$ cat config.mk
export PLATFORM = asap7
export DESIGN_NAME = lb_debounce_oneshot_flat
export DESIGN_NICKNAME = d
export VERILOG_FILES = /design/src/rtl/lb_debounce_oneshot_if.sv /design/src/rtl/lb_debounce_oneshot.sv /design/src/flat_wrapper.sv
export SDC_FILE = /design/constraint.sdc
export NUM_CORES = 1
export LEC_CHECK = 0
export ABC_CLOCK_PERIOD_IN_PS = 1160
export BUFFER_PORTS_ARGS = -buffer_cell BUFx2_ASAP7_75t_R
export CORE_ASPECT_RATIO = 1.5
export CORE_UTILIZATION = 60
export CORNER = WC
export CTS_BUF_LIST = BUFx4_ASAP7_75t_R
export DETAILED_ROUTE_END_ITERATION = 12
export MAX_ROUTING_LAYER = M5
export PLACE_DENSITY = 0.8
export SYNTH_ARGS = -nofsm -noshare
export SYNTH_HDL_FRONTEND = slang
export SYNTH_SLANG_ARGS = --single-unit
$ cat constraint.sdc
# times in ps, capacitances in fF
create_clock -name clk -period 1160 [get_ports clk]
set_clock_uncertainty 15 [all_clocks]
set_input_delay 174 -clock clk [delete_from_list [all_inputs] [get_ports clk]]
set_output_delay 174 -clock clk [all_outputs]
set_load 1 [all_outputs]
$ cat src/rtl/lb_debounce_oneshot_if.sv
// Raw button input and conditioned outputs of lb_debounce_oneshot.
interface lb_debounce_oneshot_if;
  logic btn_in;
  logic db_level;
  logic db_rise;
  logic db_fall;
  logic busy;

  modport master (
    output btn_in,
    input  db_level,
    input  db_rise,
    input  db_fall,
    input  busy
  );

  modport slave (
    input  btn_in,
    output db_level,
    output db_rise,
    output db_fall,
    output busy
  );
endinterface

$ cat src/rtl/lb_debounce_oneshot.sv
// Push-button conditioner: 2-flop synchroniser, counter-based debounce FSM,
// registered level plus single-cycle rise/fall pulses.
module lb_debounce_oneshot #(
  parameter int unsigned CNT_W        = 20,
  parameter int unsigned DEBOUNCE_CNT = 1_000_000
) (
  input logic                   clk,
  input logic                   reset,
  lb_debounce_oneshot_if.slave  bus
);

  typedef enum logic [1:0] {
    IDLE_LO = 2'd0,
    WAIT_HI = 2'd1,
    IDLE_HI = 2'd2,
    WAIT_LO = 2'd3
  } state_e;

  localparam logic [CNT_W-1:0] CNT_LAST = CNT_W'(DEBOUNCE_CNT - 1);

  logic             sync0_q, sync1_q;
  state_e           state_q, state_d;
  logic [CNT_W-1:0] cnt_q, cnt_d;
  logic             level_q, level_d;
  logic             rise_q, rise_d;
  logic             fall_q, fall_d;
  logic             busy_q, busy_d;

  always_ff @(posedge clk or posedge reset) begin
    if (reset) begin
      sync0_q <= 1'b0;
      sync1_q <= 1'b0;
    end else begin
      sync0_q <= bus.btn_in;
      sync1_q <= sync0_q;
    end
  end

  always_ff @(posedge clk or posedge reset) begin
    if (reset) begin
      state_q <= IDLE_LO;
      cnt_q   <= '0;
      level_q <= 1'b0;
      rise_q  <= 1'b0;
      fall_q  <= 1'b0;
      busy_q  <= 1'b0;
    end else begin
      state_q <= state_d;
      cnt_q   <= cnt_d;
      level_q <= level_d;
      rise_q  <= rise_d;
      fall_q  <= fall_d;
      busy_q  <= busy_d;
    end
  end

  // busy is registered from the next state so it lines up with the WAIT states.
  always_comb begin
    state_d = state_q;
    cnt_d   = cnt_q;
    level_d = level_q;
    rise_d  = 1'b0;
    fall_d  = 1'b0;
    case (state_q)
      IDLE_LO: begin
        if (sync1_q) begin
          state_d = WAIT_HI;
          cnt_d   = '0;
        end
      end
      WAIT_HI: begin
        if (!sync1_q) begin
          state_d = IDLE_LO;
          cnt_d   = '0;
        end else if (cnt_q == CNT_LAST) begin
          state_d = IDLE_HI;
          cnt_d   = '0;
          level_d = 1'b1;
          rise_d  = 1'b1;
        end else begin
          cnt_d = cnt_q + 1'b1;
        end
      end
      IDLE_HI: begin
        if (!sync1_q) begin
          state_d = WAIT_LO;
          cnt_d   = '0;
        end
      end
      WAIT_LO: begin
        if (sync1_q) begin
          state_d = IDLE_HI;
          cnt_d   = '0;
        end else if (cnt_q == CNT_LAST) begin
          state_d = IDLE_LO;
          cnt_d   = '0;
          level_d = 1'b0;
          fall_d  = 1'b1;
        end else begin
          cnt_d = cnt_q + 1'b1;
        end
      end
      default: begin
        state_d = IDLE_LO;
        cnt_d   = '0;
      end
    endcase
    busy_d = (state_d == WAIT_HI) || (state_d == WAIT_LO);
  end

  assign bus.db_level = level_q;
  assign bus.db_rise  = rise_q;
  assign bus.db_fall  = fall_q;
  assign bus.busy     = busy_q;

endmodule

$ cat src/flat_wrapper.sv
// flat-port wrapper written by rule: the top's interface ports become plain ports
module lb_debounce_oneshot_flat 
#(
  parameter int unsigned CNT_W        = 20,
  parameter int unsigned DEBOUNCE_CNT = 1_000_000
)
  (clk, reset, bus_btn_in, bus_db_level, bus_db_rise, bus_db_fall, bus_busy);
  lb_debounce_oneshot_if bus_i ();
  input logic clk;
  input logic reset;
  input wire logic [$bits(bus_i.btn_in)-1:0] bus_btn_in;
  output wire logic [$bits(bus_i.db_level)-1:0] bus_db_level;
  output wire logic [$bits(bus_i.db_rise)-1:0] bus_db_rise;
  output wire logic [$bits(bus_i.db_fall)-1:0] bus_db_fall;
  output wire logic [$bits(bus_i.busy)-1:0] bus_busy;
  assign bus_i.btn_in = bus_btn_in;
  assign bus_db_level = bus_i.db_level;
  assign bus_db_rise = bus_i.db_rise;
  assign bus_db_fall = bus_i.db_fall;
  assign bus_busy = bus_i.busy;
  lb_debounce_oneshot #(.CNT_W(CNT_W), .DEBOUNCE_CNT(DEBOUNCE_CNT)) u_core (.clk(clk), .reset(reset), .bus(bus_i));
endmodule
---- Yosys cells after proc, flatten, opt, wreduce, memory -nomap -nowiden ----
Index checks and enable logic that the tools add are counted.
operators by class
  add/sub/neg operators ................... 1
  equal/unequal tests ..................... 12
  multiplexer cells ....................... 23
  reduce and logical (&&, ||, !) cells .... 5
operators with widths
  cell                                                    count
  2-to-1 mux 20 bit                                       5
  one-hot mux 20 bit (4 select lines)                     1
  adder 20 x 1 -> 20 bit (second input constant)          1
  equality test 20 bit (second input constant)            1
  2-to-1 mux 2 bit                                        6
  2-to-1 mux 1 bit                                        9
  inequality test 2 x 1 -> 1 bit (second input constant)  4
  one-hot mux 2 bit (4 select lines)                      1
  equality test 2 bit (second input constant)             3
  AND reduction 5 bit                                     1
  equality test 2 x 1 -> 1 bit (second input constant)    2
  inequality test 2 bit (second input constant)           2
  zero test 2 bit                                         1
  one-hot mux 1 bit (2 select lines)                      1
  AND reduction 2 bit                                     1
  nonzero test 2 bit                                      1
  logical OR 1 bit                                        1
word-level totals
  register bits after elaboration ......... 28
  input bits .............................. 3
  output and inout bits ................... 4
  logic and storage cells ................. 49

---- Logic depth before layout (Yosys ltp) ----
Gate-level depths: netlist of run 1.
  depth in word-level cells ............... 6
  depth in mapped cells ................... 7
  mapped depth without buffers ............ 5

---- Least setup slack after synthesis of run 1 ----
Ideal clock, no wire load.
  path kind ............................... reg-to-reg
  start point ............................. reg u_core.cnt_q[0]
  end point ............................... reg u_core.cnt_q[17]
  library setup time ...................... 34.0 ps
  data arrival time ....................... 427.8 ps
  required time ........................... 1111.0 ps
  path slack .............................. 683.3 ps
  stages on the path, launching flop included .. 8
  path buffers ............................ 2
  period minus slack after synthesis ...... 476.7 ps
  path through ............................ DFFASRHQNx1 OR4x1 BUFx6f OR3x1 BUFx6f OR4x1 XOR2x2 OA21x2
on the way
  cells in the longest elaborated chain, start to end .. 4
  elaborated cells between the ends (all ways) .. 6
  those cells by class .................... add/sub: 1; eq/ne: 1; mux: 4
ends and longest elaborated chain
  element                                                                RTL line                                              text
  start, declared                                                        lb_debounce_oneshot.sv:23                             logic [CNT_W-1:0] cnt_q, cnt_d;
  start signal, assigned                                                 lb_debounce_oneshot.sv:49                             cnt_q <= cnt_d;
  adder 20 x 1 -> 20 bit / equality test 20 bit (equally long branches)  --
  2-to-1 mux 20 bit *                                                    lb_debounce_oneshot.sv:75, lb_debounce_oneshot.sv:94
  2-to-1 mux 20 bit (on tied branches)                                   lb_debounce_oneshot.sv:91, lb_debounce_oneshot.sv:72
  one-hot mux 20 bit (4 select lines) *                                  lb_debounce_oneshot.sv:64                             case (state_q)
Mark *: on every way between the ends. The rest lies on a longest branch, timed or not.
A chain may end at the register's enable or synchronous reset.

---- Worst setup path after layout of run 1 ----
Same ends and word-level chain as after synthesis.

==> out/results.tsv, run 1 <==
stage	metric	value	unit
detailed_routing	Vias/cell	6.309	
placement	dpl cell area	25.59	um^2
cells_and_area	area of the multi-input gates	10.67	um^2
yosys	simple-gate share of the synthesized area	25.53	%
detailed_routing	antenna-violating nets left	0	
timing	Final Max Slew Viols	0	
die	Initial Util	61.47	%
power	pwr dens	1025	nW/um^2
yosys	Yosys warning count	1	
detailed_routing	DRT iter0 DRCs	65	
cts	total CTS buffers	3	
yosys	Netlist cell types	31	
timing	TNS Setup	0	ps
timing	final hold violation count	0	
cells_and_area	cell area after layout	25.95	um^2
power	maximum vdd drop	600.4	uV
cts	CTS tree	done	
yosys	complex-gate fraction of the synthesized area	17.61	%
yosys	predominant post-synthesis flop cell	DFFASRHQNx1	
cts	clock buffer depth	2	
global_routing	GRT overflow	0	
global_routing	largest net degree at the start of global routing	31	
cts	H-Tree Depth	1	
placement	DPL Wire Length	302.3	um
yosys	sequential area share after synthesis	43.39	%
yosys	synthesized cell area	23.59	um^2
placement	Port Buffers	6	
status	status	finished, final reports clean	
timing	RSZ-0062 raised after global routing	no	
global_routing	Total GRT Usage	9.569	%
yosys	share of the synthesized area in the top cell type	43.39	%
detailed_routing	drt drc	0	
worst_setup_path	crit path max fanout	10	
yosys	fraction of registers with async set/reset	100.0	%
cells_and_area	Nets	207	
cts	Post-CTS Hold Buffers	0	
timing	FMAX	1915	MHz
yosys	top post-synthesis cells by area	DFFASRHQNx1 (43%), AO21x1 (9.6%), INVx1 (5.7%)	
timing	Tcrit/Tclk final	45.02	%
power	Pleak	237.6	nW
die	Die X-Extent	7.119	um
cts	Worst-Skew Late Latency	79	ps
cts	Post-CTS Setup Bufs	0	
worst_setup_path	worst path arrival time	559	ps
detailed_routing	M2 wire length	128	um
worst_setup_path	Crit. End Element	flip-flop	
placement	GP Congestion	0.5556	
power	Tot Pwr	0.00002660	W
yosys	Syn Area/Cell	0.1340	um^2
timing	Setup-failing EPs final	0	
yosys	xor/xnor share of the synthesized area	2.101	%
worst_setup_path	Worst setup SP type	flip-flop	
timing	worst hold slack	55.85	ps
global_routing	first-pass GRT wire length	649	um
cells_and_area	layout cell share with drive strength beyond 1	17.73	%
timing	Final Critical Period	522.2	ps
yosys	Synth Register Bits	27	
worst_setup_path	worst setup path class	flip-flop to flip-flop	
detailed_routing	Routed M3 length	226	um
detailed_routing	WL final	394	um
cells_and_area	Filler cells	207	
flow_run	max_cap viols	0	
yosys	commonest cells in the netlist	INVx1 (31), DFFASRHQNx1 (27), AO21x1 (26)	
worst_setup_path	Req. time, crit path	1197	ps
die	FP Rows	28	
detailed_routing	drt first pass iters	3	
detailed_routing	Vias	1634	
die	die height	9.679	um
timing	Worst slew margin	50.76	%
yosys	biggest area consumer among synthesized cells	DFFASRHQNx1	
cts	clock transition at the registers of the reported paths	42	ps
cts	clock root cell	BUFx4	
cells_and_area	flip-flop and latch area	10.24	um^2
cells_and_area	P&R area growth vs syn	10.01	%
cts	cts repair resizes	0	
yosys	main combinational cell family by area after synthesis	simple AND/OR/NAND/NOR gates	
die	core area	38.37	um^2
yosys	Synth Instances	176	
min_path	class of the worst hold path	flip-flop to flip-flop	
global_routing	number of global-route vias before repair	1524	
die	total die area	68.90	um^2
yosys	most frequent cell after synthesis	INVx1	
cts	clk sinks	27	
detailed_routing	per-cell routed wire length	1.521	um
cells_and_area	Ant. Diodes	0	
yosys	adder-cell share of the synthesized area	0	%
timing	Worst-Margin Slew	157.6	ps
die	IO Pins	7	
detailed_routing	routed wl M4	31	um
final timing paths:
kind / from / end / slack [ps] / cells after the start
worst max-delay path: u_core.cnt_q[0] / u_core.cnt_q[17] / 638 / 5
worst min-delay path: u_core.sync0_q / u_core.sync1_q / 56 / 1
worst max register to register: u_core.cnt_q[0] / u_core.cnt_q[17] / 638 / 5
worst min register to register: u_core.sync0_q / u_core.sync1_q / 56 / 1
max in group asynchronous: reset / u_core.cnt_q[17] / 884 / 3
min in group asynchronous: reset / u_core.state_q[1] / 107 / 2
per-layer routing:
metal  global-route usage [%]  up-vias  part of all wire, %
M5                      2.571        0                  2.3
M1                          -      627                    -
M4                      1.277       12                  7.9
M2                      14.22      885                   32
M3                      17.23      110                   57
M6                          -        0                    0
M7                          -        -                    0
cells in the final DEF (no fill, tap or decap), types with 2 or more instances in the layout:
cell type / netlist / layout
AND2x2: 2 / 2
AND3x1: 8 / 8
AND4x1: 8 / 8
AND5x1: 2 / 2
AO21x1: 26 / 26
AO21x2: 2 / 2
AO22x2: 2 / 2
AO32x1: 2 / 2
AOI21x1: 2 / 2
BUFx2: 2 / 7
BUFx4: 0 / 3
DFFASRHQNx1: 27 / 27
INVx1: 31 / 31
NAND2x1: 4 / 4
NOR2x1: 6 / 6
OA21x2: 4 / 4
OR2x2: 6 / 6
OR2x4: 3 / 3
OR3x1: 12 / 12
OR4x1: 6 / 6
OR4x2: 2 / 2
OR5x1: 3 / 3
TIEHIx1: 1 / 27
sequential cells by signal (all words and copies together), names as in the netlist:
signal	count
u_core.bus.db_level	1
u_core.sync0_q	1
u_core.bus.db_fall	1
u_core.cnt_q	20
u_core.state_q	2
u_core.sync1_q	1
u_core.bus.db_rise	1
where the power goes:
part	internal, W	switching [W]	total [W]
Combinational	0.00000120	0.00000219	0.00000358
Clock	0.00000386	0.00000620	0.0000101
Sequential	0.0000126	0.000000315	0.0000129
Total	0.0000176	0.00000871	0.0000266
layout make-up:
class / count / share of cell area, %
clock buffer: 3 / 1.180
clock inverter: 1 / 0.2247
inverter: 31 / 5.225
multi-input combinational: 107 / 41.12
sequential: 27 / 39.44
tap: 56 / 6.292
tie: 27 / 4.551
timing repair buffer: 7 / 1.966
critical path, cell delays in order, from the launching register on:
cell and delay [ps]:
DFFASRHQNx1 123, OR4x1 104, OR3x1 96, OR4x1 71, XOR2x2 52, OA21x2 32
stage by stage:
step,util (%),setup slack [ps],std cells
after floorplan,-,683.3,202
after global placement,66.68,656.5,255
after detailed placement,66.68,646.2,255
after CTS,67.63,641.7,259
after global routing,67.63,627.8,259
final,67.63,637.8,259
cells by family after synthesis:
kind of cell    after synthesis
simple gates                 63
other cells                   1
buf+inv                      41
xor+xnor                      3
flops                        27
compound gates               41
Power figures use the tool's default switching activity.
==> run 2: changes to the inputs <==
--- a/config.mk
+++ b/config.mk
@@ -5,7 +5,8 @@
 export SDC_FILE = /design/constraint.sdc
 export NUM_CORES = 1
 export LEC_CHECK = 0
-export ABC_CLOCK_PERIOD_IN_PS = 1160
+export ABC_AREA = 1
+export ABC_CLOCK_PERIOD_IN_PS = 510
 export BUFFER_PORTS_ARGS = -buffer_cell BUFx2_ASAP7_75t_R
 export CORE_ASPECT_RATIO = 1.5
 export CORE_UTILIZATION = 60
==> constraint.sdc (replaced) <==
# times in ps, capacitances in fF
create_clock -name clk -period 510 [get_ports clk]
set_clock_uncertainty 15 [all_clocks]
set_input_delay 76.5 -clock clk [delete_from_list [all_inputs] [get_ports clk]]
set_output_delay 76.5 -clock clk [all_outputs]
set_load 1 [all_outputs]
==> run 2 against run 1 <==
Critical endpoint is now u_core.cnt_q[14]. Clock power is 130% higher. Combinational power grew to 3.7 times the previous value. Sequential power grew to 2.7 times the previous value. Wire length is 2.3% lower. Area after synthesis is 11% higher. Worst setup slack worse by 580 ps. Cell area is 14% higher. Core utilization is 3.1 points higher. Global-route usage is 0.21 points lower. Worst hold slack worse by 52 ps. Largest power group unchanged.
==> out/results.tsv, run 2 <==
stage	metric	value	unit
yosys	Yosys warning count	1	
detailed_routing	WL final	385	um
worst_setup_path	Critical Path Max Stage Delay	131	ps
cts	Post-CTS Setup Bufs	0	
worst_setup_path	crit path max fanout	6	
power	Pleak	275.8	nW
cells_and_area	commonest cells after routing, fill and taps aside	DFFASRHQNx1 (27), TIEHIx1 (27), NAND2x1 (24), INVx1 (23), NOR2x1 (20)	
cells_and_area	final std cells w/o fill	274	
placement	DP Cell Count	269	
die	FP Rows	29	
cts	H-Tree Depth	1	
yosys	biggest area consumer among synthesized cells	DFFASRHQNx1	
global_routing	first-pass GRT wire length	666	um
yosys	predominant post-synthesis flop cell	DFFASRHQNx1	
global_routing	largest net degree at the start of global routing	16	
power	pwr dens	2415	nW/um^2
die	Die X-Extent	7.390	um
global_routing	grt M4 use	1.170	%
placement	GP Congestion	0.5197	
cts	CTS tree	done	
global_routing	routing usage on M3	16.66	%
detailed_routing	drt first pass iters	2	
yosys	Syn Area/Cell	0.1461	um^2
timing	Setup-failing EPs final	0	
timing	TNS Setup	0	ps
cts	clock transition at the registers of the reported paths	41	ps
yosys	Synth Register Bits	27	
flow_run	max_cap viols	0	
cells_and_area	P&R area growth vs syn	13.15	%
detailed_routing	Vias	1520	
worst_setup_path	CP max-delay cell	DFFASRHQNx1	
cells_and_area	layout cell share with drive strength beyond 1	25.00	%
cts	Worst-Skew Late Latency	78	ps
timing	Tcrit/Tclk final	88.19	%
timing	Worst-Margin Slew	192.4	ps
yosys	share of the synthesized area in the top cell type	39.13	%
yosys	Netlist cell types	29	
timing	Final Max Slew Viols	0	
cts	clock root cell	BUFx4	
detailed_routing	antenna-violating nets left	0	
timing	final hold violation count	0	
detailed_routing	drt drc	0	
yosys	commonest cells in the netlist	DFFASRHQNx1 (27), NAND2x1 (24), INVx1 (23)	
cts	cts repair resizes	0	
cts	total CTS buffers	3	
power	maximum vdd drop	1821	uV
cells_and_area	Nets	220	
global_routing	GRT overflow	0	
die	die height	10.09	um
detailed_routing	DRT iter0 DRCs	9	
timing	RSZ-0062 raised after global routing	no	
detailed_routing	Vias/cell	5.547	
yosys	fraction of registers with async set/reset	100.0	%
worst_setup_path	Req. time, crit path	546	ps
status	status	finished, final reports clean	
yosys	most frequent cell after synthesis	DFFASRHQNx1	
timing	Final Critical Period	449.7	ps
die	IO Pins	7	
global_routing	Total GRT Usage	9.360	%
worst_setup_path	Worst setup SP type	flip-flop	
cells_and_area	Ant. Diodes	0	
die	total die area	74.53	um^2
placement	Port Buffers	6	
timing	Worst slew margin	39.88	%
worst_setup_path	worst-path cell chain	INVx2 -> NOR2x1 -> NAND3x2 -> NOR2x2 -> AOI21x1 -> BUFx2 -> AOI21x1 -> NOR2x1	
cells_and_area	Top reg by flops	u_core.cnt_q	
yosys	sequential area share after synthesis	39.13	%
yosys	top post-synthesis cells by area	DFFASRHQNx1 (39%), NAND2x1 (8.0%), XOR2x2 (6.7%)	
global_routing	layer carrying the most global-route usage	M3	
cells_and_area	Regs by FF count	u_core.cnt_q (20), u_core.state_q (2)	
worst_setup_path	worst setup path class	flip-flop to flip-flop	
timing	FMAX	2223	MHz
cells_and_area	fin util	70.71	%
worst_setup_path	worst path arrival time	486	ps
yosys	Synth Instances	179	
cts	clock buffer depth	2	
cts	clk sinks	27	
detailed_routing	per-cell routed wire length	1.405	um
yosys	synthesized cell area	26.16	um^2
min_path	class of the worst hold path	primary input to flip-flop	
global_routing	number of global-route vias before repair	1488	
cells_and_area	max FFs per register	20	
worst_setup_path	Crit. End Element	flip-flop	
die	core area	41.86	um^2
cts	Post-CTS Hold Buffers	1	
die	Initial Util	62.49	%
placement	DPL Wire Length	314.5	um
global_routing	routing usage on M2	14.70	%
==> run 2: cell types whose count changed after synthesis, moves of 6 or more <==
cell,previous run,this run
BUFx6f,7,1
OR4x1,6,0
OAI22x1,0,9
NOR2x1,6,20
OR3x1,12,1
AO21x1,26,2
OAI21x1,1,10
AND4x1,8,0
NAND2x1,4,24
AND2x2,2,8
INVx1,31,23
XOR2x2,1,11
==> run 2: path summary, 6_finish.rpt <==
path / from / end / slack (ps) / cells after the start
setup / recovery: u_core.cnt_q[11] / u_core.cnt_q[14] / 60 / 8
hold / removal: bus_btn_in / u_core.sync0_q / 4 / 2
setup reg to reg: u_core.cnt_q[11] / u_core.cnt_q[14] / 60 / 8
hold reg to reg: u_core.sync0_q / u_core.sync1_q / 52 / 1
max in group asynchronous: reset / u_core.cnt_q[1] / 314 / 3
min in group asynchronous: reset / u_core.cnt_q[18] / 23 / 2
==> run 2: kinds of logic after synthesis <==
group | count (synthesis) | share of synthesized area, %
AND/OR/NAND/NOR | 75 | 30.94
AO/OA/AOI/OAI | 32 | 14.83
buffers and inverters | 31 | 6.912
flip-flops | 27 | 39.13
XOR/XNOR | 13 | 8.027
other | 1 | 0.1672
==> run 2: power breakdown <==
group	internal, W	switching (W)
combinational	0.00000540	0.00000769
sequential	0.0000316	0.00000348
clock	0.00000879	0.0000142
total	0.0000458	0.0000254
==> run 2: layer usage <==
| metal | wire length [um] | vias up |
|---|---|---|
| M5 | 8 | 0 |
| M3 | 232 | 71 |
| M4 | 19 | 12 |
| M2 | 124 | 835 |
| M6 | 0 | 0 |
| M1 | - | 602 |
| M7 | 0 | - |
==> run 2: per-stage QoR <==
step	power [W]	hold WS (ps)	setup slack, ps	area [um^2]
floorplan	0.00004786	42.64	69.98	27.29
global placement	0.00004911	53.28	65.61	29.16
detailed placement	0.00004922	52.95	61.85	29.16
CTS	0.00007206	2.408	59.41	29.60
global route	0.00007398	0.9468	45.22	29.60
finish	0.00007147	3.873	60.25	29.60
==> run 2: cell type report <==
cell class	count	area, um^2
Multi-Input combinational cell	120	14.07
Tap cell	58	1.691
Tie cell	27	1.181
Inverter	28	1.327
Fill cell	224	12.26
Clock inverter	1	0.05832
Sequential cell	27	10.24
Timing Repair Buffer	10	0.7290
Clock buffer	3	0.3062
==> run 2: worst max-delay path, delay by kind of cell, from the launching register on <==
family	cells	cell delay (ps)
AND/OR/NAND/NOR	4	112
AO/OA/AOI/OAI	2	73
flip-flops	1	131
buffers and inverters	2	90
==> run 3: changes to the inputs <==
--- a/config.mk
+++ b/config.mk
@@ -5,16 +5,14 @@
 export SDC_FILE = /design/constraint.sdc
 export NUM_CORES = 1
 export LEC_CHECK = 0
-export ABC_AREA = 1
-export ABC_CLOCK_PERIOD_IN_PS = 510
+export ABC_CLOCK_PERIOD_IN_PS = 562
 export BUFFER_PORTS_ARGS = -buffer_cell BUFx2_ASAP7_75t_R
 export CORE_ASPECT_RATIO = 1.5
-export CORE_UTILIZATION = 60
+export CORE_UTILIZATION = 45
 export CORNER = WC
 export CTS_BUF_LIST = BUFx4_ASAP7_75t_R
 export DETAILED_ROUTE_END_ITERATION = 12
 export MAX_ROUTING_LAYER = M5
-export PLACE_DENSITY = 0.8
 export SYNTH_ARGS = -nofsm -noshare
 export SYNTH_HDL_FRONTEND = slang
 export SYNTH_SLANG_ARGS = --single-unit
==> constraint.sdc (replaced) <==
# times in ps, capacitances in fF
create_clock -name clk -period 562 [get_ports clk]
set_clock_uncertainty 15 [all_clocks]
set_input_delay 84.3 -clock clk [delete_from_list [all_inputs] [get_ports clk]]
set_output_delay 84.3 -clock clk [all_outputs]
set_load 1 [all_outputs]
==> run 3 against run 2 <==
Sequential share of layout area rose by 3.8 points. Clock power barely moved. Cell area fell by 9.9%. Worst hold slack improved by 7.7 ps. Final cell count fell by 0.36%. Non-clock buffer count rose by 3. Critical path depth fell by 3. Worst setup slack improved by 1.7 ps. Via count rose by 5.5%. Critical endpoint is now u_core.cnt_q[10]. Highest routed layer unchanged.
==> out/results.tsv, run 3 (synthesis results as in run 1) <==
stage	metric	value	unit
detailed_routing	Routed M3 length	234	um
global_routing	largest net degree at the start of global routing	31	
detailed_routing	M2 wire length	153	um
detailed_routing	Vias/cell	5.872	
cells_and_area	Nets	213	
cts	cts repair resizes	0	
cts	H-Tree Depth	1	
cells_and_area	Ant. Diodes	0	
timing	PnR worst setup slack	61.99	ps
worst_setup_path	worst setup path class	flip-flop to flip-flop	
timing	TNS Setup	0	ps
timing	Setup-failing EPs final	0	
die	Die X-Extent	7.911	um
cells_and_area	Filler cells	281	
cts	total CTS buffers	3	
status	status	finished, final reports clean	
placement	GP Congestion	0.5135	
cells_and_area	layout cell share with drive strength beyond 1	20.10	%
detailed_routing	per-cell routed wire length	1.509	um
worst_setup_path	Req. time, crit path	599	ps
placement	Port Buffers	6	
cts	Worst-Skew Late Latency	78	ps
cts	clock buffer depth	2	
detailed_routing	drt drc	0	
timing	Worst slew margin	48.04	%
cells_and_area	commonest cells after routing, fill and taps aside	INVx1 (31), DFFASRHQNx1 (27), TIEHIx1 (27), AO21x1 (26), BUFx2 (13)	
cts	CTS tree	done	
cts	clock root cell	BUFx4	
die	Initial Util	46.82	%
cells_and_area	max FFs per register	20	
cts	clk sinks	27	
timing	Final Max Slew Viols	0	
cells_and_area	fin util	52.92	%
die	FP Rows	32	
detailed_routing	Vias	1603	
detailed_routing	max layer used	M5	
detailed_routing	routed wl M4	19	um
detailed_routing	DRT iter0 DRCs	36	
global_routing	first-pass GRT wire length	694	um
detailed_routing	drt first pass iters	2	
power	sequential fraction of design power	46.8	%
global_routing	GRT overflow	0	
cts	clock transition at the registers of the reported paths	42	ps
power	Clock Power Share	40.4	%
worst_setup_path	Crit. End Element	flip-flop	
global_routing	Total GRT Usage	8.109	%
power	Tot Pwr	0.00005695	W
power	sw frac	31.74	%
timing	final hold violation count	0	
timing	FMAX	2000	MHz
power	maximum vdd drop	1499	uV
placement	DPL Wire Length	319.3	um
placement	DP Worst Slack	69.70	ps
cells_and_area	Regs by FF count	u_core.cnt_q (20), u_core.state_q (2)	
cells_and_area	Top reg by flops	u_core.cnt_q	
worst_setup_path	worst path arrival time	537	ps
die	core area	50.39	um^2
power	pwr dens	2136	nW/um^2
timing	Final Critical Period	500.0	ps
power	Int Power	0.00003863	W
power	Comb pwr share	12.9	%
detailed_routing	WL final	412	um
power	Pleak	247.0	nW
timing	Worst-Margin Slew	166.3	ps
timing	RSZ-0062 raised after global routing	no	
cells_and_area	most common cell after layout, fill and taps aside	INVx1	
die	total die area	85.97	um^2
worst_setup_path	crit path max fanout	30	
power	total net switching power	0.00001808	W
timing	Tcrit/Tclk final	88.97	%
min_path	class of the worst hold path	primary input to flip-flop	
worst_setup_path	Worst setup SP type	flip-flop	
die	die height	10.87	um
cells_and_area	P&R area growth vs syn	13.04	%
detailed_routing	antenna-violating nets left	0	
flow_run	max_cap viols	0	
die	IO Pins	7	
global_routing	number of global-route vias before repair	1554	
==> run 3: path summary, 6_finish.rpt <==
path,startpoint,end,slack (ps),depth (start not counted)
max,u_core.state_q[1],u_core.cnt_q[10],62,5
min,bus_btn_in,u_core.sync0_q,12,2
max reg2reg,u_core.state_q[1],u_core.cnt_q[10],62,5
min reg2reg,u_core.sync0_q,u_core.sync1_q,56,1
max in group asynchronous,reset,u_core.cnt_q[14],369,3
min in group asynchronous,reset,u_core.cnt_q[6],23,2
==> run 3: power groups by stage <==
stage               clock (W)  sequential, W  combinational [W]
finish              0.0000230      0.0000266         0.00000732
global route        0.0000246      0.0000267         0.00000786
CTS                 0.0000236      0.0000266         0.00000734
detailed placement          0      0.0000275         0.00000722
global placement            0      0.0000275         0.00000715
floorplan                   0      0.0000274         0.00000713
==> run 3: cell type report <==
type	count	area, um^2	area share, %
Clock buffer	4	0.4082	1.531
Tie cell	27	1.181	4.429
Inverter	31	1.356	5.085
Sequential cell	27	10.24	38.38
Tap cell	64	1.866	6.998
Multi-Input combinational cell	107	10.67	40.02
Timing Repair Buffer	13	0.9477	3.554
==> run 3: worst max-delay path, stage by stage, from the launching register on <==
cell and delay (ps):
DFFASRHQNx1 118, XNOR2x2 79, NOR2x1 37, OA31x2 115
AND5x1 80, AO21x2 27
==> run 3: routing by layer <==
metal	up-vias	track usage [%]
M6	0	-
M1	639	-
M3	70	14.14
M2	885	13.38
M5	0	1.097
M4	9	1.205
M7	-	-
==> run 3: per-stage QoR <==
stage	area (um^2)	std cells	hold WS [ps]
2_1_floorplan	24.73	202	50.44
3_3_place_gp	26.19	268	56.75
3_5_place_dp	26.19	268	56.78
4_1_cts	26.67	273	11.44
5_1_grt	26.67	273	9.286
6_report	26.67	273	11.59
==> run 3: timing repair <==
item / CTS / global route
endpoints found under the setup margin: 0 / 0
hold buffers: 1 / 0
endpoints found under the hold margin: 1 / 0
setup buffers: 0 / 0
